This design was run with a modified .lib file in place of the original IHP SG13G2 PDK's. Gate delays, capacitances and power were changed (see the excerpt below), so these are not the results of the original IHP SG13G2. The PDK's .lef, .gds and wire RC files are unchanged.

`src/rtl/nn_select_pkg.sv`:
```
// Shared types and helpers for the streaming argmax selector.
// The score width here must match DATA_W of argmax_stream_select.
package nn_select_pkg;

  localparam int SCORE_W = 16;

  typedef enum logic [0:0] {
    SCAN = 1'b0,
    HOLD = 1'b1
  } state_e;

  typedef logic signed [SCORE_W-1:0] score_t;

  localparam score_t SCORE_MIN = {1'b1, {(SCORE_W-1){1'b0}}};

  // Unsigned distance between best and runner-up; clamps to zero if inverted.
  function automatic logic [SCORE_W-1:0] sat_sub_margin(input score_t best, input score_t second);
    logic signed [SCORE_W:0] diff;
    diff = $signed({best[SCORE_W-1], best}) - $signed({second[SCORE_W-1], second});
    if (diff[SCORE_W]) begin
      sat_sub_margin = {SCORE_W{1'b0}};
    end else begin
      sat_sub_margin = diff[SCORE_W-1:0];
    end
  endfunction

endpackage

```
`src/rtl/argmax_cmp_update.sv`:
```
// Combinational compare/update of the running {max, index, second} from one score beat.
// MARGIN_EN adds the runner-up score path.
module argmax_cmp_update
  import nn_select_pkg::*;
#(
  parameter int DATA_W = SCORE_W,
  parameter int IDX_W  = 4
) (
  input  logic                     first,
  input  logic signed [DATA_W-1:0] beat_data,
  input  logic [IDX_W-1:0]         beat_idx,
  input  logic signed [DATA_W-1:0] cur_max,
  input  logic [IDX_W-1:0]         cur_idx,
`ifdef MARGIN_EN
  input  logic signed [DATA_W-1:0] cur_second,
  output logic signed [DATA_W-1:0] nxt_second,
`endif
  output logic signed [DATA_W-1:0] nxt_max,
  output logic [IDX_W-1:0]         nxt_idx
);

  // Strict greater-than keeps the lowest index on ties.
  always_comb begin
    nxt_max = cur_max;
    nxt_idx = cur_idx;
`ifdef MARGIN_EN
    nxt_second = cur_second;
`endif
    if (first) begin
      nxt_max = beat_data;
      nxt_idx = beat_idx;
`ifdef MARGIN_EN
      nxt_second = SCORE_MIN;
`endif
    end else if (beat_data > cur_max) begin
      nxt_max = beat_data;
      nxt_idx = beat_idx;
`ifdef MARGIN_EN
      nxt_second = cur_max;
`endif
    end else begin
`ifdef MARGIN_EN
      if (beat_data > cur_second) begin
        nxt_second = beat_data;
      end else begin
        nxt_second = cur_second;
      end
`endif
    end
  end

endmodule

```
`src/rtl/argmax_stream_select.sv`:
```
// Streaming argmax over one frame of NEURON_NB signed scores, result over valid/ready.
// Optional MARGIN_EN macro adds best-minus-second confidence margin output.
module argmax_stream_select
  import nn_select_pkg::*;
#(
  parameter int NEURON_NB = 10,
  parameter int DATA_W    = SCORE_W,
  parameter int IDX_W     = $clog2(NEURON_NB)
) (
  input  logic                     clk,
  input  logic                     reset,
  input  logic                     in_valid,
  output logic                     in_ready,
  input  logic signed [DATA_W-1:0] in_data,
  input  logic                     in_last,
  output logic                     res_valid,
  input  logic                     res_ready,
  output logic [IDX_W-1:0]         res_index,
  output logic signed [DATA_W-1:0] res_max,
  output logic                     res_len_err
`ifdef MARGIN_EN
  ,
  output logic [DATA_W-1:0]        res_margin
`endif
);

  localparam int CNT_W = $clog2(NEURON_NB + 1);

  state_e                     state_q, state_d;
  logic [CNT_W-1:0]           count_q, count_d;
  logic signed [DATA_W-1:0]   max_q, max_d;
  logic [IDX_W-1:0]           idx_q, idx_d;
  logic                       in_ready_q, in_ready_d;
  logic                       res_valid_q, res_valid_d;
  logic [IDX_W-1:0]           res_index_q, res_index_d;
  logic signed [DATA_W-1:0]   res_max_q, res_max_d;
  logic                       res_len_err_q, res_len_err_d;

  logic signed [DATA_W-1:0]   cmp_max_s;
  logic [IDX_W-1:0]           cmp_idx_s;
  logic                       accept_s;
  logic                       first_s;
  logic                       eof_s;

`ifdef MARGIN_EN
  logic signed [DATA_W-1:0]   second_q, second_d;
  logic [DATA_W-1:0]          res_margin_q, res_margin_d;
  logic signed [DATA_W-1:0]   cmp_second_s;
`endif

  assign accept_s = in_valid & in_ready_q;
  assign first_s  = (count_q == {CNT_W{1'b0}});
  // The NEURON_NB-th beat closes the frame even without in_last, so count never wraps.
  assign eof_s    = in_last | (count_q == CNT_W'(NEURON_NB - 1));

  argmax_cmp_update #(
    .DATA_W (DATA_W),
    .IDX_W  (IDX_W)
  ) u_cmp (
    .first      (first_s),
    .beat_data  (in_data),
    .beat_idx   (count_q[IDX_W-1:0]),
    .cur_max    (max_q),
    .cur_idx    (idx_q),
`ifdef MARGIN_EN
    .cur_second (second_q),
    .nxt_second (cmp_second_s),
`endif
    .nxt_max    (cmp_max_s),
    .nxt_idx    (cmp_idx_s)
  );

  // Next-state, frame accumulation and result capture.
  always_comb begin
    state_d       = state_q;
    count_d       = count_q;
    max_d         = max_q;
    idx_d         = idx_q;
    res_index_d   = res_index_q;
    res_max_d     = res_max_q;
    res_len_err_d = res_len_err_q;
`ifdef MARGIN_EN
    second_d      = second_q;
    res_margin_d  = res_margin_q;
`endif
    case (state_q)
      SCAN: begin
        if (accept_s) begin
          max_d = cmp_max_s;
          idx_d = cmp_idx_s;
`ifdef MARGIN_EN
          second_d = cmp_second_s;
`endif
          if (eof_s) begin
            state_d       = HOLD;
            count_d       = {CNT_W{1'b0}};
            res_index_d   = cmp_idx_s;
            res_max_d     = cmp_max_s;
            res_len_err_d = in_last ? (count_q != CNT_W'(NEURON_NB - 1)) : 1'b1;
`ifdef MARGIN_EN
            res_margin_d  = first_s ? {DATA_W{1'b1}} : sat_sub_margin(cmp_max_s, cmp_second_s);
`endif
          end else begin
            count_d = count_q + CNT_W'(1);
          end
        end else begin
          state_d = SCAN;
        end
      end
      HOLD: begin
        if (res_valid_q && res_ready) begin
          state_d = SCAN;
        end else begin
          state_d = HOLD;
        end
      end
      default: begin
        state_d = SCAN;
        count_d = {CNT_W{1'b0}};
      end
    endcase
    in_ready_d  = (state_d == SCAN);
    res_valid_d = (state_d == HOLD);
  end

  // State and result registers; reset discards any partial or held frame.
  always_ff @(posedge clk) begin
    if (reset) begin
      state_q       <= SCAN;
      count_q       <= {CNT_W{1'b0}};
      max_q         <= {DATA_W{1'b0}};
      idx_q         <= {IDX_W{1'b0}};
      in_ready_q    <= 1'b1;
      res_valid_q   <= 1'b0;
      res_index_q   <= {IDX_W{1'b0}};
      res_max_q     <= {DATA_W{1'b0}};
      res_len_err_q <= 1'b0;
`ifdef MARGIN_EN
      second_q      <= {DATA_W{1'b0}};
      res_margin_q  <= {DATA_W{1'b0}};
`endif
    end else begin
      state_q       <= state_d;
      count_q       <= count_d;
      max_q         <= max_d;
      idx_q         <= idx_d;
      in_ready_q    <= in_ready_d;
      res_valid_q   <= res_valid_d;
      res_index_q   <= res_index_d;
      res_max_q     <= res_max_d;
      res_len_err_q <= res_len_err_d;
`ifdef MARGIN_EN
      second_q      <= second_d;
      res_margin_q  <= res_margin_d;
`endif
    end
  end

  assign in_ready    = in_ready_q;
  assign res_valid   = res_valid_q;
  assign res_index   = res_index_q;
  assign res_max     = res_max_q;
  assign res_len_err = res_len_err_q;
`ifdef MARGIN_EN
  assign res_margin  = res_margin_q;
`endif

endmodule

```
`config.mk`:
```
export PLATFORM = ihp-sg13g2
export DESIGN_NAME = argmax_stream_select
export DESIGN_NICKNAME = d
export VERILOG_FILES = /design/src/rtl/nn_select_pkg.sv /design/src/rtl/argmax_cmp_update.sv /design/src/rtl/argmax_stream_select.sv
export SDC_FILE = /design/constraint.sdc
export NUM_CORES = 1
export LEC_CHECK = 0
export BUFFER_PORTS_ARGS = -buffer_cell sg13g2_buf_4
export CAP_MARGIN = 10
export CORE_ASPECT_RATIO = 1.1
export CORE_MARGIN = 24
export CORE_UTILIZATION = 45
export CTS_CLUSTER_SIZE = 7
export DETAILED_ROUTE_END_ITERATION = 8
export HOLD_SLACK_MARGIN = 0.03
export LIB_FILES = /design/modified/sg13g2_stdcell_typ_1p20V_25C.lib
export SYNTH_ARGS = -nofsm -noshare
export SYNTH_HDL_FRONTEND = slang
export SYNTH_SLANG_ARGS = --single-unit
```
`constraint.sdc`:
```
create_clock -name clk -period 1.4 [get_ports clk]
set_input_delay 0 -clock clk [delete_from_list [all_inputs] [get_ports clk]]
set_output_delay 0 -clock clk [all_outputs]
set_load 0.03 [all_outputs]
```
`ihp-sg13g2_excerpts/config.mk`:
```
# Some lines of ihp-sg13g2/config.mk
# A value set with ?= is a default, which the design's own settings replace.
export DONT_USE_CELLS += \
sg13g2_lgcp_1 \
sg13g2_sighold \
sg13g2_slgcp_1 \
sg13g2_dfrbp_2
export CORE_MARGIN ?= 17.5
export PLACE_DENSITY ?= 0.65
export MIN_ROUTING_LAYER    ?= Metal2
export MAX_ROUTING_LAYER    ?= Metal5
```
`ihp-sg13g2_excerpts/tech.lef`:
```
# Some lines of ihp-sg13g2/lef/sg13g2_tech.lef
LAYER Metal2
  TYPE ROUTING ;
  DIRECTION VERTICAL ;
  PITCH 0.48 ;
  WIDTH 0.20 ;
END Metal2
LAYER Metal3
  TYPE ROUTING ;
  DIRECTION HORIZONTAL ;
  PITCH 0.42 ;
  WIDTH 0.20 ;
END Metal3
LAYER Metal4
  TYPE ROUTING ;
  DIRECTION VERTICAL ;
  PITCH 0.48 ;
  WIDTH 0.20 ;
END Metal4
LAYER Metal5
  TYPE ROUTING ;
  DIRECTION HORIZONTAL ;
  PITCH 0.42 ;
  WIDTH 0.20 ;
END Metal5
# Some lines of ihp-sg13g2/lef/sg13g2_stdcell.lef
SITE CoreSite
  CLASS CORE ;
  SIZE 0.48 BY 3.78 ;
END CoreSite
```
`ihp-sg13g2_excerpts/setRC.tcl`:
```
# Some lines of ihp-sg13g2/setRC.tcl
# Resistance in kohm and capacitance in pF, per um of wire. Final timing uses extracted values instead.
set_layer_rc -layer Metal2 -resistance 2.53519E-03 -capacitance 1.69121E-04
set_layer_rc -layer Metal3 -resistance 1.54329E-03 -capacitance 1.82832E-04
set_layer_rc -layer Metal4 -resistance 6.31424E-04 -capacitance 1.66454E-04
set_layer_rc -layer Metal5 -resistance 6.84051E-04 -capacitance 8.57431E-05
set_wire_rc -signal -resistance 2.07259E-03 -capacitance 1.73072E-04
set_wire_rc -clock -resistance 2.48603E-03 -capacitance 1.44812E-04
```
`ihp-sg13g2_excerpts/modified/cells.lib`:
```
/* modified .lib: these are not the original PDK's values */
/* An excerpt, not the whole library; the values are the modified ones that the flow read. It holds,
   for a selection of cell families, the type with the most instances after synthesis of the first
   run. Some cells of the worst setup path after synthesis of the first run are included. Some of
   that path's arcs have their delay table, with only the index points near the path's slews and
   loads. Of an arc's conditions, only those that set its delay on the path are kept. Further tables
   are examples, with their first few index points only. Other cells, attributes and tables are
   omitted. */
/* /design/modified/sg13g2_stdcell_typ_1p20V_25C.lib (modified) */
library (sg13g2_stdcell_typ_1p20V_25C) {
  delay_model : table_lookup;
  capacitive_load_unit (1,pf);
  leakage_power_unit : "1pW";
  time_unit : "1ns";
  voltage_unit : "1V";
  input_threshold_pct_fall : 50;
  input_threshold_pct_rise : 50;
  nom_voltage : 1.2;
  output_threshold_pct_fall : 50;
  output_threshold_pct_rise : 50;
  slew_lower_threshold_pct_fall : 20;
  slew_lower_threshold_pct_rise : 20;
  slew_upper_threshold_pct_fall : 80;
  slew_upper_threshold_pct_rise : 80;
  power_lut_template (POWER_7x7ds1) {
    variable_1 : input_transition_time;
    variable_2 : total_output_net_capacitance;
  }
  lu_table_template (TIMING_DELAY_7x7ds1) {
    variable_1 : input_net_transition;
    variable_2 : total_output_net_capacitance;
  }
  power_lut_template (passive_POWER_7x1ds1) {
    variable_1 : input_transition_time;
  }
  cell (sg13g2_a221oi_1) {
    area : 14.5152;
    pin (Y) {
      direction : "output";
      function : "!((A1*A2)+(B1*B2)+C1)";
      timing () {
        related_pin : "A1";
        timing_sense : negative_unate;
        timing_type : combinational;
        when : "(A2 * B1 * !B2 * !C1)";
        cell_rise (TIMING_DELAY_7x7ds1) {
          index_1 ("0.0186, 0.0966");
          index_2 ("0.001, 0.0234");
          values ( \
            "0.0929073, 0.267395", \
            "0.117569, 0.293886" \
          );
        }
      }
    }
    pin (A1) {
      direction : "input";
      capacitance : 0.00379718;
      rise_capacitance : 0.0037648;
      fall_capacitance : 0.00382957;
    }
    pin (A2) {
      direction : "input";
      capacitance : 0.00384316;
      rise_capacitance : 0.00390497;
      fall_capacitance : 0.00378136;
    }
    pin (B1) {
      direction : "input";
      capacitance : 0.0037434;
      rise_capacitance : 0.00373275;
      fall_capacitance : 0.00375405;
    }
    pin (B2) {
      direction : "input";
      capacitance : 0.00386636;
      rise_capacitance : 0.00394912;
      fall_capacitance : 0.0037836;
    }
    pin (C1) {
      direction : "input";
      capacitance : 0.00365555;
      rise_capacitance : 0.00375471;
      fall_capacitance : 0.00355639;
    }
  }
  cell (sg13g2_a22oi_1) {
    area : 10.8486;
    cell_leakage_power : 99.9828;
    pin (Y) {
      direction : "output";
      function : "!((A1*A2)+(B1*B2))";
    }
    pin (A1) {
      direction : "input";
      capacitance : 0.00397262;
      rise_capacitance : 0.00394313;
      fall_capacitance : 0.00400211;
    }
    pin (A2) {
      direction : "input";
      capacitance : 0.00396248;
      rise_capacitance : 0.00402824;
      fall_capacitance : 0.00389674;
    }
    pin (B1) {
      direction : "input";
      capacitance : 0.00388847;
      rise_capacitance : 0.00406406;
      fall_capacitance : 0.0037129;
    }
    pin (B2) {
      direction : "input";
      capacitance : 0.0038597;
      rise_capacitance : 0.00394085;
      fall_capacitance : 0.00377856;
    }
  }
  cell (sg13g2_and2_1) {
    area : 9.072;
    cell_leakage_power : 92.1987;
    pin (X) {
      direction : "output";
      function : "(A*B)";
    }
    pin (A) {
      direction : "input";
      capacitance : 0.00239001;
      rise_capacitance : 0.00239171;
      fall_capacitance : 0.0023883;
    }
    pin (B) {
      direction : "input";
      capacitance : 0.00238395;
      rise_capacitance : 0.00243413;
      fall_capacitance : 0.00233378;
    }
  }
  cell (sg13g2_and4_1) {
    area : 14.5152;
    pin (X) {
      direction : "output";
      function : "(A*B*C*D)";
      timing () {
        related_pin : "D";
        timing_sense : positive_unate;
        timing_type : combinational;
        cell_rise (TIMING_DELAY_7x7ds1) {
          index_1 ("0.0186, 0.0966, 0.174");
          index_2 ("0.001, 0.0234");
          values ( \
            "0.17738, 0.282594", \
            "0.212876, 0.318577", \
            "0.238947, 0.345976" \
          );
        }
      }
    }
    pin (A) {
      direction : "input";
      capacitance : 0.00222758;
      rise_capacitance : 0.00221502;
      fall_capacitance : 0.00224015;
    }
    pin (B) {
      direction : "input";
      capacitance : 0.00234604;
      rise_capacitance : 0.00237844;
      fall_capacitance : 0.00231363;
    }
    pin (C) {
      direction : "input";
      capacitance : 0.00234172;
      rise_capacitance : 0.00238287;
      fall_capacitance : 0.00230057;
    }
    pin (D) {
      direction : "input";
      capacitance : 0.0023492;
      rise_capacitance : 0.00239923;
      fall_capacitance : 0.00229916;
    }
  }
  cell (sg13g2_buf_1) {
    area : 7.2576;
    cell_leakage_power : 52.9522;
    pin (X) {
      direction : "output";
      function : "A";
    }
    pin (A) {
      direction : "input";
      capacitance : 0.0024671;
      rise_capacitance : 0.00249908;
      fall_capacitance : 0.00243511;
    }
  }
  cell (sg13g2_buf_4) {
    area : 14.5152;
    pin (X) {
      direction : "output";
      function : "A";
      timing () {
        related_pin : "A";
        timing_sense : positive_unate;
        timing_type : combinational;
        cell_fall (TIMING_DELAY_7x7ds1) {
          index_1 ("0.0186, 0.0966");
          index_2 ("0.001, 0.0936");
          values ( \
            "0.0487068, 0.0987839", \
            "0.0778792, 0.128743" \
          );
        }
      }
    }
    pin (A) {
      direction : "input";
      capacitance : 0.00403534;
      rise_capacitance : 0.00420653;
      fall_capacitance : 0.00386417;
    }
  }
  cell (sg13g2_dfrbpq_1) {
    area : 48.9888;
    cell_leakage_power : 229.732;
    pin (Q) {
      direction : "output";
      function : "IQ";
      timing () {
        related_pin : "CLK";
        timing_sense : non_unate;
        timing_type : rising_edge;
        cell_rise (TIMING_DELAY_7x7ds1) {
          index_1 ("0.0186, 0.0966, 0.174");
          index_2 ("0.001, 0.0234, 0.039");
          values ( \
            "0.123486, 0.175029, 0.209249", \
            "0.153168, 0.205165, 0.239476", \
            "0.173446, 0.225348, 0.25965" \
          );
        }
      }
    }
    pin (CLK) {
      direction : "input";
      capacitance : 0.00285277;
      rise_capacitance : 0.00305843;
      fall_capacitance : 0.00261283;
      internal_power () {
        rise_power (passive_POWER_7x1ds1) {
          index_1 ("0.0186, 0.0966, 0.174");
          values ( \
            "0.0141399, 0.0136454, 0.0136792" \
          );
        }
      }
    }
    pin (D) {
      direction : "input";
      capacitance : 0.00146221;
      rise_capacitance : 0.00145182;
      fall_capacitance : 0.00147261;
    }
    pin (RESET_B) {
      direction : "input";
      capacitance : 0.00523926;
      rise_capacitance : 0.00524949;
      fall_capacitance : 0.00523073;
    }
    ff (IQ,IQN) {
      clear : "RESET_B'";
      clocked_on : "CLK";
      next_state : "D";
    }
  }
  cell (sg13g2_inv_1) {
    area : 5.4432;
    cell_leakage_power : 28.3514;
    pin (Y) {
      direction : "output";
      function : "!(A)";
      timing () {
        related_pin : "A";
        timing_sense : negative_unate;
        timing_type : combinational;
        cell_rise (TIMING_DELAY_7x7ds1) {
          index_1 ("0.0186, 0.0966, 0.174");
          index_2 ("0.001, 0.0234");
          values ( \
            "0.0211816, 0.0874438", \
            "0.0410284, 0.1312", \
            "0.0509431, 0.165861" \
          );
        }
      }
    }
    pin (A) {
      direction : "input";
      capacitance : 0.00341227;
      rise_capacitance : 0.00347385;
      fall_capacitance : 0.00335069;
    }
  }
  cell (sg13g2_nand4_1) {
    area : 10.8864;
    cell_leakage_power : 49.4488;
    pin (Y) {
      direction : "output";
      function : "!(A*B*C*D)";
      timing () {
        related_pin : "A";
        timing_sense : negative_unate;
        timing_type : combinational;
        cell_rise (TIMING_DELAY_7x7ds1) {
          index_1 ("0.0186, 0.0966");
          index_2 ("0.001, 0.0234, 0.039");
          values ( \
            "0.0226212, 0.0753245, 0.111211", \
            "0.043596, 0.111218, 0.148188" \
          );
        }
      }
      internal_power () {
        related_pin : "D";
        rise_power (POWER_7x7ds1) {
          index_1 ("0.0186, 0.0966, 0.174");
          index_2 ("0.001, 0.0234, 0.039");
          values ( \
            "0.00334916, 0.00329536, 0.00329152", \
            "0.00305901, 0.00317598, 0.0031028", \
            "0.00309148, 0.00309611, 0.00313243" \
          );
        }
      }
    }
    pin (A) {
      direction : "input";
      capacitance : 0.00318684;
      rise_capacitance : 0.00322174;
      fall_capacitance : 0.00315193;
    }
    pin (B) {
      direction : "input";
      capacitance : 0.00334148;
      rise_capacitance : 0.00344875;
      fall_capacitance : 0.0032342;
    }
    pin (C) {
      direction : "input";
      capacitance : 0.00336227;
      rise_capacitance : 0.00348365;
      fall_capacitance : 0.00324089;
    }
    pin (D) {
      direction : "input";
      capacitance : 0.00332927;
      rise_capacitance : 0.00346461;
      fall_capacitance : 0.00319394;
    }
  }
  cell (sg13g2_nor2_1) {
    area : 7.2576;
    cell_leakage_power : 42.291;
    pin (Y) {
      direction : "output";
      function : "!(A+B)";
    }
    pin (A) {
      direction : "input";
      capacitance : 0.00410492;
      rise_capacitance : 0.00406644;
      fall_capacitance : 0.00414339;
    }
    pin (B) {
      direction : "input";
      capacitance : 0.00394073;
      rise_capacitance : 0.00404024;
      fall_capacitance : 0.00384121;
    }
  }
  cell (sg13g2_nor2b_1) {
    area : 9.072;
    pin (Y) {
      direction : "output";
      function : "!(A+!B_N)";
      timing () {
        related_pin : "B_N";
        timing_sense : positive_unate;
        timing_type : combinational;
        cell_rise (TIMING_DELAY_7x7ds1) {
          index_1 ("0.0186, 0.0966, 0.174");
          index_2 ("0.001, 0.0234");
          values ( \
            "0.0575125, 0.162559", \
            "0.0843432, 0.189588", \
            "0.101591, 0.206981" \
          );
        }
      }
    }
    pin (A) {
      direction : "input";
      capacitance : 0.0039467;
      rise_capacitance : 0.00404646;
      fall_capacitance : 0.00384693;
    }
    pin (B_N) {
      direction : "input";
      capacitance : 0.00305901;
      rise_capacitance : 0.00309978;
      fall_capacitance : 0.00301825;
    }
  }
  cell (sg13g2_o21ai_1) {
    area : 9.072;
    cell_leakage_power : 74.7176;
    pin (Y) {
      direction : "output";
      function : "!((A1+A2)*B1)";
      timing () {
        related_pin : "A1";
        timing_sense : negative_unate;
        timing_type : combinational;
        cell_rise (TIMING_DELAY_7x7ds1) {
          index_1 ("0.0186, 0.0966, 0.174");
          index_2 ("0.001, 0.0234");
          values ( \
            "0.0688467, 0.230336", \
            "0.0982087, 0.263713", \
            "0.117301, 0.292278" \
          );
        }
      }
      internal_power () {
        related_pin : "B1";
        rise_power (POWER_7x7ds1) {
          index_1 ("0.0186, 0.0966");
          index_2 ("0.001, 0.0234");
          values ( \
            "0.00203685, 0.00265452", \
            "0.00185239, 0.00237064" \
          );
        }
      }
    }
    pin (A1) {
      direction : "input";
      capacitance : 0.00360756;
      rise_capacitance : 0.00370667;
      fall_capacitance : 0.00350844;
    }
    pin (A2) {
      direction : "input";
      capacitance : 0.00357444;
      rise_capacitance : 0.00377447;
      fall_capacitance : 0.00337442;
    }
    pin (B1) {
      direction : "input";
      capacitance : 0.0034343;
      rise_capacitance : 0.00353059;
      fall_capacitance : 0.00333801;
    }
  }
  cell (sg13g2_or3_1) {
    area : 12.7008;
    cell_leakage_power : 59.7423;
    pin (X) {
      direction : "output";
      function : "(A+B+C)";
    }
    pin (A) {
      direction : "input";
      capacitance : 0.00264611;
      rise_capacitance : 0.00265691;
      fall_capacitance : 0.00263533;
    }
    pin (B) {
      direction : "input";
      capacitance : 0.00257818;
      rise_capacitance : 0.00261567;
      fall_capacitance : 0.0025407;
    }
    pin (C) {
      direction : "input";
      capacitance : 0.00245114;
      rise_capacitance : 0.00254938;
      fall_capacitance : 0.00235292;
    }
  }
  cell (sg13g2_or4_1) {
    area : 14.5152;
    pin (X) {
      direction : "output";
      function : "(A+B+C+D)";
      timing () {
        related_pin : "A";
        timing_sense : positive_unate;
        timing_type : combinational;
        cell_fall (TIMING_DELAY_7x7ds1) {
          index_1 ("0.0186, 0.0966, 0.174");
          index_2 ("0.001, 0.0234, 0.039");
          values ( \
            "0.22359, 0.32795, 0.377226", \
            "0.255012, 0.359347, 0.409486", \
            "0.277679, 0.382765, 0.432481" \
          );
        }
      }
    }
    pin (A) {
      direction : "input";
      capacitance : 0.00263961;
      rise_capacitance : 0.00265304;
      fall_capacitance : 0.00262617;
    }
    pin (B) {
      direction : "input";
      capacitance : 0.00254709;
      rise_capacitance : 0.0025829;
      fall_capacitance : 0.0025113;
    }
    pin (C) {
      direction : "input";
      capacitance : 0.00251368;
      rise_capacitance : 0.00256568;
      fall_capacitance : 0.00246169;
    }
    pin (D) {
      direction : "input";
      capacitance : 0.00242994;
      rise_capacitance : 0.0025363;
      fall_capacitance : 0.00232357;
    }
  }
  cell (sg13g2_tiehi) {
    area : 7.2576;
    cell_leakage_power : 30.775;
    pin (L_HI) {
      direction : "output";
      function : "1";
    }
  }
  cell (sg13g2_xnor2_1) {
    area : 14.5152;
    cell_leakage_power : 120.756;
    pin (Y) {
      direction : "output";
      function : "!(A^B)";
      timing () {
        related_pin : "A";
        timing_sense : non_unate;
        timing_type : combinational;
        cell_rise (TIMING_DELAY_7x7ds1) {
          index_1 ("0.0186, 0.0966, 0.174");
          index_2 ("0.001, 0.0234");
          values ( \
            "0.0489565, 0.167773", \
            "0.073744, 0.196725", \
            "0.0891425, 0.22173" \
          );
        }
      }
    }
    pin (A) {
      direction : "input";
      capacitance : 0.00505961;
      rise_capacitance : 0.00508948;
      fall_capacitance : 0.00502974;
    }
    pin (B) {
      direction : "input";
      capacitance : 0.00457948;
      rise_capacitance : 0.00459865;
      fall_capacitance : 0.00456031;
    }
  }
}
```
Results with the modified .lib:
==> The excerpt's cells in the synthesized netlist of the first run <==
{ "synth_cell_usage": {"columns": ["cell_type", "count", "area_um2"], "rows": [
  ["dfrbpq_1", 47, 2302.5],
  ["nand4_1", 42, 457.2],
  ["nor2_1", 39, 283.0],
  ["o21ai_1", 35, 317.5],
  ["buf_1", 35, 254.0],
  ["nor2b_1", 31, 281.2],
  ["a22oi_1", 25, 271.2],
  ["inv_1", 25, 136.1],
  ["and2_1", 15, 136.1],
  ["a221oi_1", 6, 87.1],
  ["xnor2_1", 4, 58.1],
  ["buf_4", 3, 43.5],
  ["or3_1", 3, 38.1],
  ["and4_1", 1, 14.5],
  ["or4_1", 1, 14.5],
  ["tiehi", 1, 7.3],
  ["types not in the excerpt (15)", 135, 1362.6],
  ["all cells", 448, 6064.6]
]} }

==> Worst setup path after synthesis of the first run, arc by arc <==
Ideal clock, no wire load.
{ "synth_path_start": {"kind": "flip-flop to flip-flop", "launch_clock_arrival_ns": 0.0000} }
{ "synth_path_arcs": {"columns": ["cell_type", "pins", "edge_in_out", "in_slew_ns", "output_load_pF", "cell_delay_ns", "out_arrival_ns"], "rows": [
  ["dfrbpq_1", "CLK->Q", "rise->rise", 0.0000, 0.0066, 0.1292, 0.1292],
  ["nor2b_1", "B_N->Y", "rise->rise", 0.0304, 0.0063, 0.0863, 0.2155],
  ["or2_1", "A->X", "rise->rise", 0.0562, 0.0024, 0.0941, 0.3096],
  ["and4_1", "D->X", "rise->rise", 0.0267, 0.0039, 0.1947, 0.5043],
  ["a221oi_1", "A2->Y", "rise->fall", 0.0548, 0.0105, 0.0990, 0.6033],
  ["or4_1", "A->X", "fall->fall", 0.0983, 0.0039, 0.2688, 0.8722],
  ["buf_4", "A->X", "fall->fall", 0.0539, 0.0305, 0.0780, 0.9502],
  ["a221oi_1", "A1->Y", "fall->rise", 0.0303, 0.0027, 0.1095, 1.0597],
  ["or3_1", "A->X", "rise->rise", 0.0909, 0.0014, 0.1246, 1.1843]
]} }
{ "synth_path_end": {"t_arrival_ns": 1.1843, "required_time_ns": 1.3073, "slack_ns": 0.1230} }

Results with the modified .lib:
==> results of run 1 <==
per-stage QoR:
step	util	power, mW	hold slack (ns)	setup WS, ns
floorplan	-	3.08	0.101	0.123
global placement	0.569	3.38	0.148	0.0333
detailed placement	0.569	3.39	0.146	0.00637
CTS	0.604	3.96	0.0323	0.0158
global route	0.614	4.15	0.0342	-0.0104
finish	0.614	4.00	0.0449	0.0694
critical path: stages (launching register included):
cell and delay (ns):
dfrbpq_1 0.16, inv_2 0.03, a22oi_1 0.08, and4_1 0.23
a221oi_1 0.09, or4_1 0.31, buf_8 0.09, a221oi_1 0.12
or3_1 0.12
layout make-up:
type	instances	area (µm²)	share of cell area
Clock buffer	10	140	0.0176
Inverter	25	143	0.0180
Multi-Input combinational cell	329	3260	0.410
Sequential cell	47	2310	0.290
Tie cell	47	341	0.0429
Timing Repair Buffer	143	1760	0.221
routing by layer:
metal   track usage  vias up  wire length (µm)
Metal1            -     1898                 -
Metal2        0.181     1641              7160
Metal3        0.120      138              6630
Metal4      0.00353        2               699
Metal5            0        -                 6
logic make-up (layout without fill, tap and decap cells):
group                     after synthesis  after routing  synth area share
AOI/OAI and AO/OA                      85             85             0.142
and+or+nand+nor                       239            239             0.377
buffers and inverters                  71            178            0.0883
other                                   1             47           0.00120
xor gates and xnor gates                5              5            0.0120
DFF                                    47             47             0.380
final timing paths:
| kind | from | to | slack, ns | depth (start not counted) |
|---|---|---|---|---|
| worst max-delay path | max_q[7] | idx_q[0] | 0.07 | 8 |
| worst min-delay path | in_data[15] | res_max[15] | 0.04 | 5 |
| worst max register to register | max_q[7] | idx_q[0] | 0.07 | 8 |
| worst min register to register | res_len_err | res_len_err | 0.25 | 2 |
power groups by stage:
stage	clock (mW)	combinational [mW]	sequential, mW
after CTS	0.566	0.850	2.55
final	0.547	0.904	2.55
after global routing	0.614	0.981	2.56
after detailed placement	0	0.815	2.57
after global placement	0	0.805	2.57
after floorplan	0	0.481	2.60
sequential cells by signal, summed over array words and instances, names as in the netlist:
| name | count |
|---|---|
| res_len_err | 1 |
| count_q | 4 |
| res_valid | 1 |
| in_ready | 1 |
| idx_q | 4 |
| res_index | 4 |
| max_q | 16 |
| res_max | 16 |
synth_stat cells (4+ instances only):
library cell | n | area share
a21oi_1 | 16 | 0.024
a221oi_1 | 6 | 0.014
a22oi_1 | 25 | 0.045
and2_1 | 15 | 0.022
and3_1 | 6 | 0.013
buf_1 | 35 | 0.042
buf_2 | 6 | 0.0090
dfrbpq_1 | 47 | 0.38
inv_1 | 25 | 0.022
nand2_1 | 18 | 0.022
nand2b_1 | 12 | 0.018
nand3_1 | 33 | 0.049
nand3b_1 | 9 | 0.019
nand4_1 | 42 | 0.075
nor2_1 | 39 | 0.047
nor2b_1 | 31 | 0.046
nor3_1 | 5 | 0.0075
nor4_1 | 17 | 0.031
o21ai_1 | 35 | 0.052
xnor2_1 | 4 | 0.0096
what timing repair did:
| item | CTS | global route |
|---|---|---|
| gates cloned | 0 | 0 |
| pin swaps | 1 | 16 |
| endpoints found under the hold margin | 18 | 0 |
| resized for setup | 0 | 26 |
| setup endpoints to repair | 3 | 30 |
| setup buffers | 0 | 4 |
| hold buffers | 19 | 0 |
==> impl_metrics.ini, run 1 <==
[detailed_routing]
vias = 3679
post_drt_wl_per_cell_um = 24.1
drt-total-wl_mm = 14.5
first_pass_iters = 4
drc = 0
avgViaCountPerCell = 6.12
ant_nets = 0
drt_iter0_drc = 269

[timing]
max-slew-margin-rel = 0.883
drv_fanout = 0
worstMarginPinSlew_ns = 0.293
tns_ns = 0
fin_worst_skew_ns = 0.00814
period_share = 0.950
fmax_mhz = 752
setup_violations = 0
rsz0062_at_grt = true
report.final.hold_viol_count = 0
slew_violations = 0
min_period_ns = 1.33

[synthesis]
synth-warning-count = 1
synthesis.area_um2 = 6070
ys_types = 31
seq_area_frac_synth = 0.380
synth.avg_cell_area_um2 = 13.5
syn_inst = 448
synth_seq_cells = 47
synth_ff_type = dfrbpq_1

[floorplanning]
taps = 0
std_cell_rows = 31
core_area_um2 = 12900
start_util = 0.469
die_x_um = 159
die_y_um = 170
die_area_um2 = 26900
pin_count = 44

[power]
p_comb_frac = 0.226
power_frac_seq = 0.637
clkPwrFrac = 0.137
internal-power_mw = 3.11
vdd_ir_drop_max_v = 0.00597
power_density_nw_per_um2 = 504
p_sw_mw = 0.891
p_sw_frac = 0.223
power_leakage_nw = 185

[finish]
layout-drive-gt1-share = 0.170
filler_cell_count = 732
stdcell_area_um2 = 7940
final_cell_mix = buf_4 (55), buf_1 (49), tiehi (47), dfrbpq_1 (45), nand4_1 (42)
final_common_cell = buf_4
syn2layout_area_growth_pct = 31.0
diodes = 0
final_cells = 601
nets = 623

[placed_design]
dpl.hpwl_mm = 11.5
portBuffers = 43
dp.cells = 568
dpl_cell_area_um2 = 7360
gp_congestion = 0.501

[clock_tree]
clockRootBuffer = buf_4
clkTransAtPathRegs_ns = 0.04
clock_sinks = 47
insertion_delay_ns = 0.18
cts_tree = built
cts_buffers = 9
htreeDepth = 3
clk_path_buf_depth = 2

[job]
maxCapViolCount = 0

[global_routing]
grt_max_degree = 9
grt_overflow = 0
grt_usage = 0.0741
antenna_found_initial = 0
grt_pass1_wl_mm = 23.3
grt_pass1_vias = 3734

[run_status]
status = completed

[worst_setup_path]
setup.worst_path.class = flop to flop
crit_path_max_fanout = 8
worstPathRequired_ns = 1.48
worstPathArrival_ns = 1.41
cp-start-kind = flop
critPathCaptureType = flop

[worst_hold_path]
hp-class = input port to flop
(Power assumes the default switching activity.)
==> inputs of run 2 (changes only) <==
- clock period: 1.4 -> 1.56 ns (I/O delays scaled with it)
Results with the modified .lib:
==> run 2 against run 1 <==
Against the previous run:
- first-iteration DRC count increased by 3.3%
- combinational power decreased by 16%
- fmax decreased by 9.9%
- critical path type unchanged
- critical endpoint is now idx_q[3]
- largest cell class unchanged
- largest power group unchanged
- highest routed layer is now Metal4
==> impl_metrics.ini, run 2 (synthesized netlist as in run 1, its figures left out) <==
[timing]
slew_violations = 0
report.final.hold_viol_count = 0
setup_violations = 0
fmax_mhz = 677
timing.hold.ws_ns = 0.175
min_period_ns = 1.48
tns_ns = 0
fin_worst_skew_ns = 0.00869
period_share = 0.946
max-slew-margin-rel = 0.878
drv_fanout = 0
worstMarginPinSlew_ns = 0.305

[clock_tree]
clkTransAtPathRegs_ns = 0.04
clockRootBuffer = buf_4
insertion_delay_ns = 0.19
clk_path_buf_depth = 2
cts_buffers = 9
cts_tree = built
clock_sinks = 47
htreeDepth = 3

[worst_hold_path]
hp-class = input port to flop

[detailed_routing]
first_pass_iters = 4
avgViaCountPerCell = 6.11
drc = 0
post_drt_wl_per_cell_um = 24.7
ant_nets = 0
drt_iter0_drc = 278
drt-total-wl_mm = 14.6
vias = 3620

[floorplanning]
std_cell_rows = 31
start_util = 0.469
die_x_um = 159
taps = 0
pin_count = 44
die_y_um = 170
core_area_um2 = 12900
die_area_um2 = 26900

[placed_design]
dpl.hpwl_mm = 11.5
dp.cells = 559
dpl_cell_area_um2 = 7240
gp_congestion = 0.485
portBuffers = 43

[worst_setup_path]
max_stage_delay_ns = 0.29
crit_path_top_delay_cell = or4_1
worstPathRequired_ns = 1.65
cpMostUsedCell = a221oi_1
path_cells = nor2b_1, or2_1, and4_1, a221oi_1, or4_1, buf_2, a221oi_1, or3_1
cp-start-kind = flop
crit_path_max_fanout = 6
worstPathArrival_ns = 1.56
setup.worst_path.class = flop to flop
critPathCaptureType = flop

[finish]
stdcell_area_um2 = 7730
final_common_cell = buf_1
nets = 614
diodes = 0
final_cells = 592
syn2layout_area_growth_pct = 27.4
layout-drive-gt1-share = 0.125
filler_cell_count = 759
final_cell_mix = buf_1 (55), buf_4 (54), dfrbpq_1 (47), tiehi (47), nand4_1 (42)

[power]
vdd_ir_drop_max_v = 0.00661
power_leakage_nw = 188
power_density_nw_per_um2 = 458

[global_routing]
grt_max_degree = 9
grt_pass1_wl_mm = 23.4
grt_pass1_vias = 3701
grt_overflow = 0
antenna_found_initial = 0
grt_usage = 0.0751

[run_status]
status = completed

[job]
maxCapViolCount = 0
==> run 2: cell types whose count changed in the layout (fill, tap and decap cells not counted), moves of 2 or more <==
cell      before  now
a21oi_1       14   16
a21oi_2        2    0
buf_1         49   55
buf_2         19   10
buf_8         11    6
dfrbpq_1      45   47
dfrbpq_2       2    0
inv_1         21   25
inv_2          4    0
nor2b_1       29   31
nor2b_2        2    0
==> run 2: through the flow <==
| stage | setup slack, ns | util | total power, mW |
|---|---|---|---|
| 5_1_grt | -0.00429 | 0.597 | 3.67 |
| 2_1_floorplan | 0.283 | - | 2.77 |
| 6_report | 0.0837 | 0.597 | 3.54 |
| 3_3_place_gp | 0.105 | 0.560 | 3.01 |
| 3_5_place_dp | 0.0689 | 0.560 | 3.02 |
| 4_1_cts | 0.0449 | 0.595 | 3.54 |
==> run 2: where the power goes <==
group | switching (mW) | internal, mW
Combinational | 0.457 | 0.300
Sequential | 0.0473 | 2.24
Clock | 0.286 | 0.203
Total | 0.790 | 2.75
==> run 2: final cells by class <==
cell class / count / area, µm² / area share
clock buffers: 10 / 140 / 0.0181
inverters: 25 / 136 / 0.0176
multi-input cells: 329 / 3220 / 0.417
flip-flops and latches: 47 / 2300 / 0.298
tie cells: 47 / 341 / 0.0442
repair buffers: 134 / 1590 / 0.205
==> run 2: repair_timing <==
item / 4_1_cts / 5_1_grt
hold buffers: 19 / 0
resized for setup: 0 / 2
setup endpoints to repair: 0 / 33
setup buffers: 0 / 4
hold endpoints to repair: 21 / 0
==> run 2: routing by layer <==
layer,wire length (µm),GRT usage,up-vias,share of wire
Metal1,-,-,1874,-
Metal2,7230,0.186,1616,0.49
Metal3,6700,0.120,130,0.46
Metal4,720,0.00269,0,0.049
Metal5,0,0,-,0
==> run 2: path summary, 6_finish.rpt <==
check	to	from	depth (start not counted)	slack [ns]
hold / removal	count_q[0]	in_valid	6	0.17
setup / recovery	idx_q[3]	max_q[4]	8	0.08
hold reg to reg	res_len_err	res_len_err	2	0.25
setup reg to reg	idx_q[3]	max_q[4]	8	0.08
==> run 2: critical path: cells and delay by family (launching register included) <==
kind,cells,cell delay (ns)
and+or+nand+nor,5,0.91
buffers and inverters,1,0.10
DFF,1,0.15
AOI/OAI and AO/OA,2,0.21
==> inputs of run 3 (changes only) <==
- PLACE_DENSITY: unset -> 0.66
- SYNTH_HIERARCHICAL: unset -> 1
Results with the modified .lib:
==> run 3 against run 2 <==
Against the previous run:
- non-clock buffer count is 58 lower
- final cell count is 28% lower
- area after synthesis is 15% lower
- die area is 11% lower
- clock power is 5.7% lower
- via count is 37% lower
- worst hold slack worse by 0.13 ns
==> impl_metrics.ini, run 3 <==
[synthesis]
ys_types = 28
synth_common_cells = nor2b_1 (55), dfrbpq_1 (47), nand2_1 (44)
yosysMostFrequentCell = nor2b_1
synth_comb_area_leader = simple AND/OR/NAND/NOR gates
seq_area_frac_synth = 0.448
synth.largest_area_cell = dfrbpq_1
synthTopCellsByArea = dfrbpq_1 (45%), mux2_1 (14%), nor2b_1 (9.7%), nand2_1 (6.2%), a21oi_1 (5.8%)
synth.avg_cell_area_um2 = 16.3
synth_ff_type = dfrbpq_1
synth-warning-count = 4
synth-simple-area-share = 0.258
synth_top_area_frac = 0.448
syn_inst = 315
synth_seq_cells = 47
synth_xor_area_frac = 0.0141
synthMuxAreaShare = 0.138
synth-compound-area-share = 0.0861
synthesis.area_um2 = 5140

[timing]
min_period_ns = 1.49
drv_fanout = 0
period_share = 0.952
max-slew-margin-rel = 0.909
tns_ns = 0
worstMarginPinSlew_ns = 0.229
fin_worst_skew_ns = 0.00720
slew_violations = 0
fmax_mhz = 673
report.final.hold_viol_count = 0
setup_ws_ns = 0.0750
setup_violations = 0

[floorplanning]
core_area_um2 = 11200
die_y_um = 160
die_area_um2 = 24000
std_cell_rows = 29
die_x_um = 150
pin_count = 44
start_util = 0.461
taps = 0

[finish]
final_common_cell = buf_4
final_cell_mix = buf_4 (54), nor2b_1 (50), tiehi (47), dfrbpq_1 (45), nand2_1 (44)
diodes = 0
seqCellArea_um2 = 2310
syn2layout_area_growth_pct = 23.4
layout-drive-gt1-share = 0.164
fin_util = 0.569
filler_cell_count = 657
multiInputGateArea_um2 = 2580
nets = 450

[detailed_routing]
ant_nets = 0
vias = 2297
post_drt_wl_per_cell_um = 21.0
avgViaCountPerCell = 5.37
first_pass_iters = 4
drc = 0
drt-total-wl_mm = 9.00
drt_iter0_drc = 87

[clock_tree]
clkTransAtPathRegs_ns = 0.04
cts_tree = built
clk_path_buf_depth = 2
insertion_delay_ns = 0.18
htreeDepth = 3
clockRootBuffer = buf_4
cts_buffers = 9
clock_sinks = 47

[placed_design]
dpl.hpwl_mm = 7.29
place_ws_ns = -0.0164
gp_congestion = 0.487
portBuffers = 43

[worst_setup_path]
crit_path_max_fanout = 6
crit_path_start = max_q[9]
path_cells = nor2b_1, nor4_2, nand4_1, buf_2, nor4_2, nor4_1, or4_1, buf_4, buf_4, mux2_1, nor2b_1, mux2_1
endpoint = res_max[11]
max_stage_delay_ns = 0.22
cp-start-kind = flop
setup.worst_path.class = flop to flop
worstPathRequired_ns = 1.64
critPathCaptureType = flop
r2r-start = max_q[9]
crit_path_top_delay_cell = or4_1
r2r_slack_ns = 0.07
r2r_cells = 12
worstPathArrival_ns = 1.57
r2r_end = res_max[11]

[global_routing]
antenna_found_initial = 0
grt_overflow = 0
grt_usage = 0.0527
grt_max_degree = 9
grt_pass1_vias = 2421
grt_pass1_wl_mm = 14.3

[worst_hold_path]
hp-class = input port to flop
min_from = in_data[15]

[run_status]
status = completed

[power]
power_density_nw_per_um2 = 486
vdd_ir_drop_max_v = 0.00556
power_leakage_nw = 174

[job]
maxCapViolCount = 0
run 3: per-layer routing:
layer | share of wire | global-route usage | vias up | wire length (µm)
Metal3 | 0.47 | 0.0914 | 16 | 4240
Metal4 | 0.0070 | 0 | 0 | 63
Metal5 | 0 | 0 | - | 0
Metal1 | - | - | 1274 | -
Metal2 | 0.52 | 0.122 | 1007 | 4700
run 3: cell families (layout without fill, tap and decap cells):
| logic type | Yosys count | in the layout |
|---|---|---|
| xor gates and xnor gates | 5 | 5 |
| buffers and inverters | 28 | 95 |
| DFF | 47 | 47 |
| AOI/OAI and AO/OA | 46 | 46 |
| muxes | 39 | 39 |
| other | 1 | 47 |
| and+or+nand+nor | 149 | 149 |
run 3: layout make-up:
cell class,count,share of cell area
Multi-Input combinational cell,239,0.407
Tie cell,47,0.0538
Sequential cell,47,0.364
Timing Repair Buffer,76,0.146
Clock buffer,10,0.0220
Inverter,9,0.00772
run 3: timing repair:
action	4_1_cts	5_1_grt
pin swaps	4	4
hold endpoints to repair	4	0
setup endpoints to repair	14	32
gates resized for setup	2	8
hold buffers	3	0
setup buffers	0	3
run 3: power breakdown:
group	internal, mW	switching (mW)
combinational	0.200	0.209
clock	0.203	0.258
sequential	2.18	0.0304
total	2.58	0.497
run 3: worst min-delay path by stage:
| stage | endpoint | depth (start not counted) |
|---|---|---|
| after global routing | max_q[15] | 4 |
| after global placement | res_len_err | 2 |
| final | max_q[15] | 4 |
| after detailed placement | res_len_err | 2 |
| after floorplan | res_len_err | 1 |
| after CTS | max_q[15] | 4 |
run 3: worst max-delay path, delay by kind of cell, from the launching register on:
kind	cells	cell delay, ns
multiplexers	2	0.22
AND/OR/NAND/NOR	7	0.78
buffers and inverters	3	0.24
flip-flops	1	0.16
run 3: metrics by stage:
stage               hold slack (ns)  cells  power, mW  instance area, µm²
detailed placement            0.165    412       2.63                6090
floorplan                    0.0710    361       2.52                5480
finish                       0.0479    428       3.08                6340
global placement              0.161    412       2.62                6090
global route                 0.0493    428       3.19                6340
CTS                          0.0486    425       3.09                6290
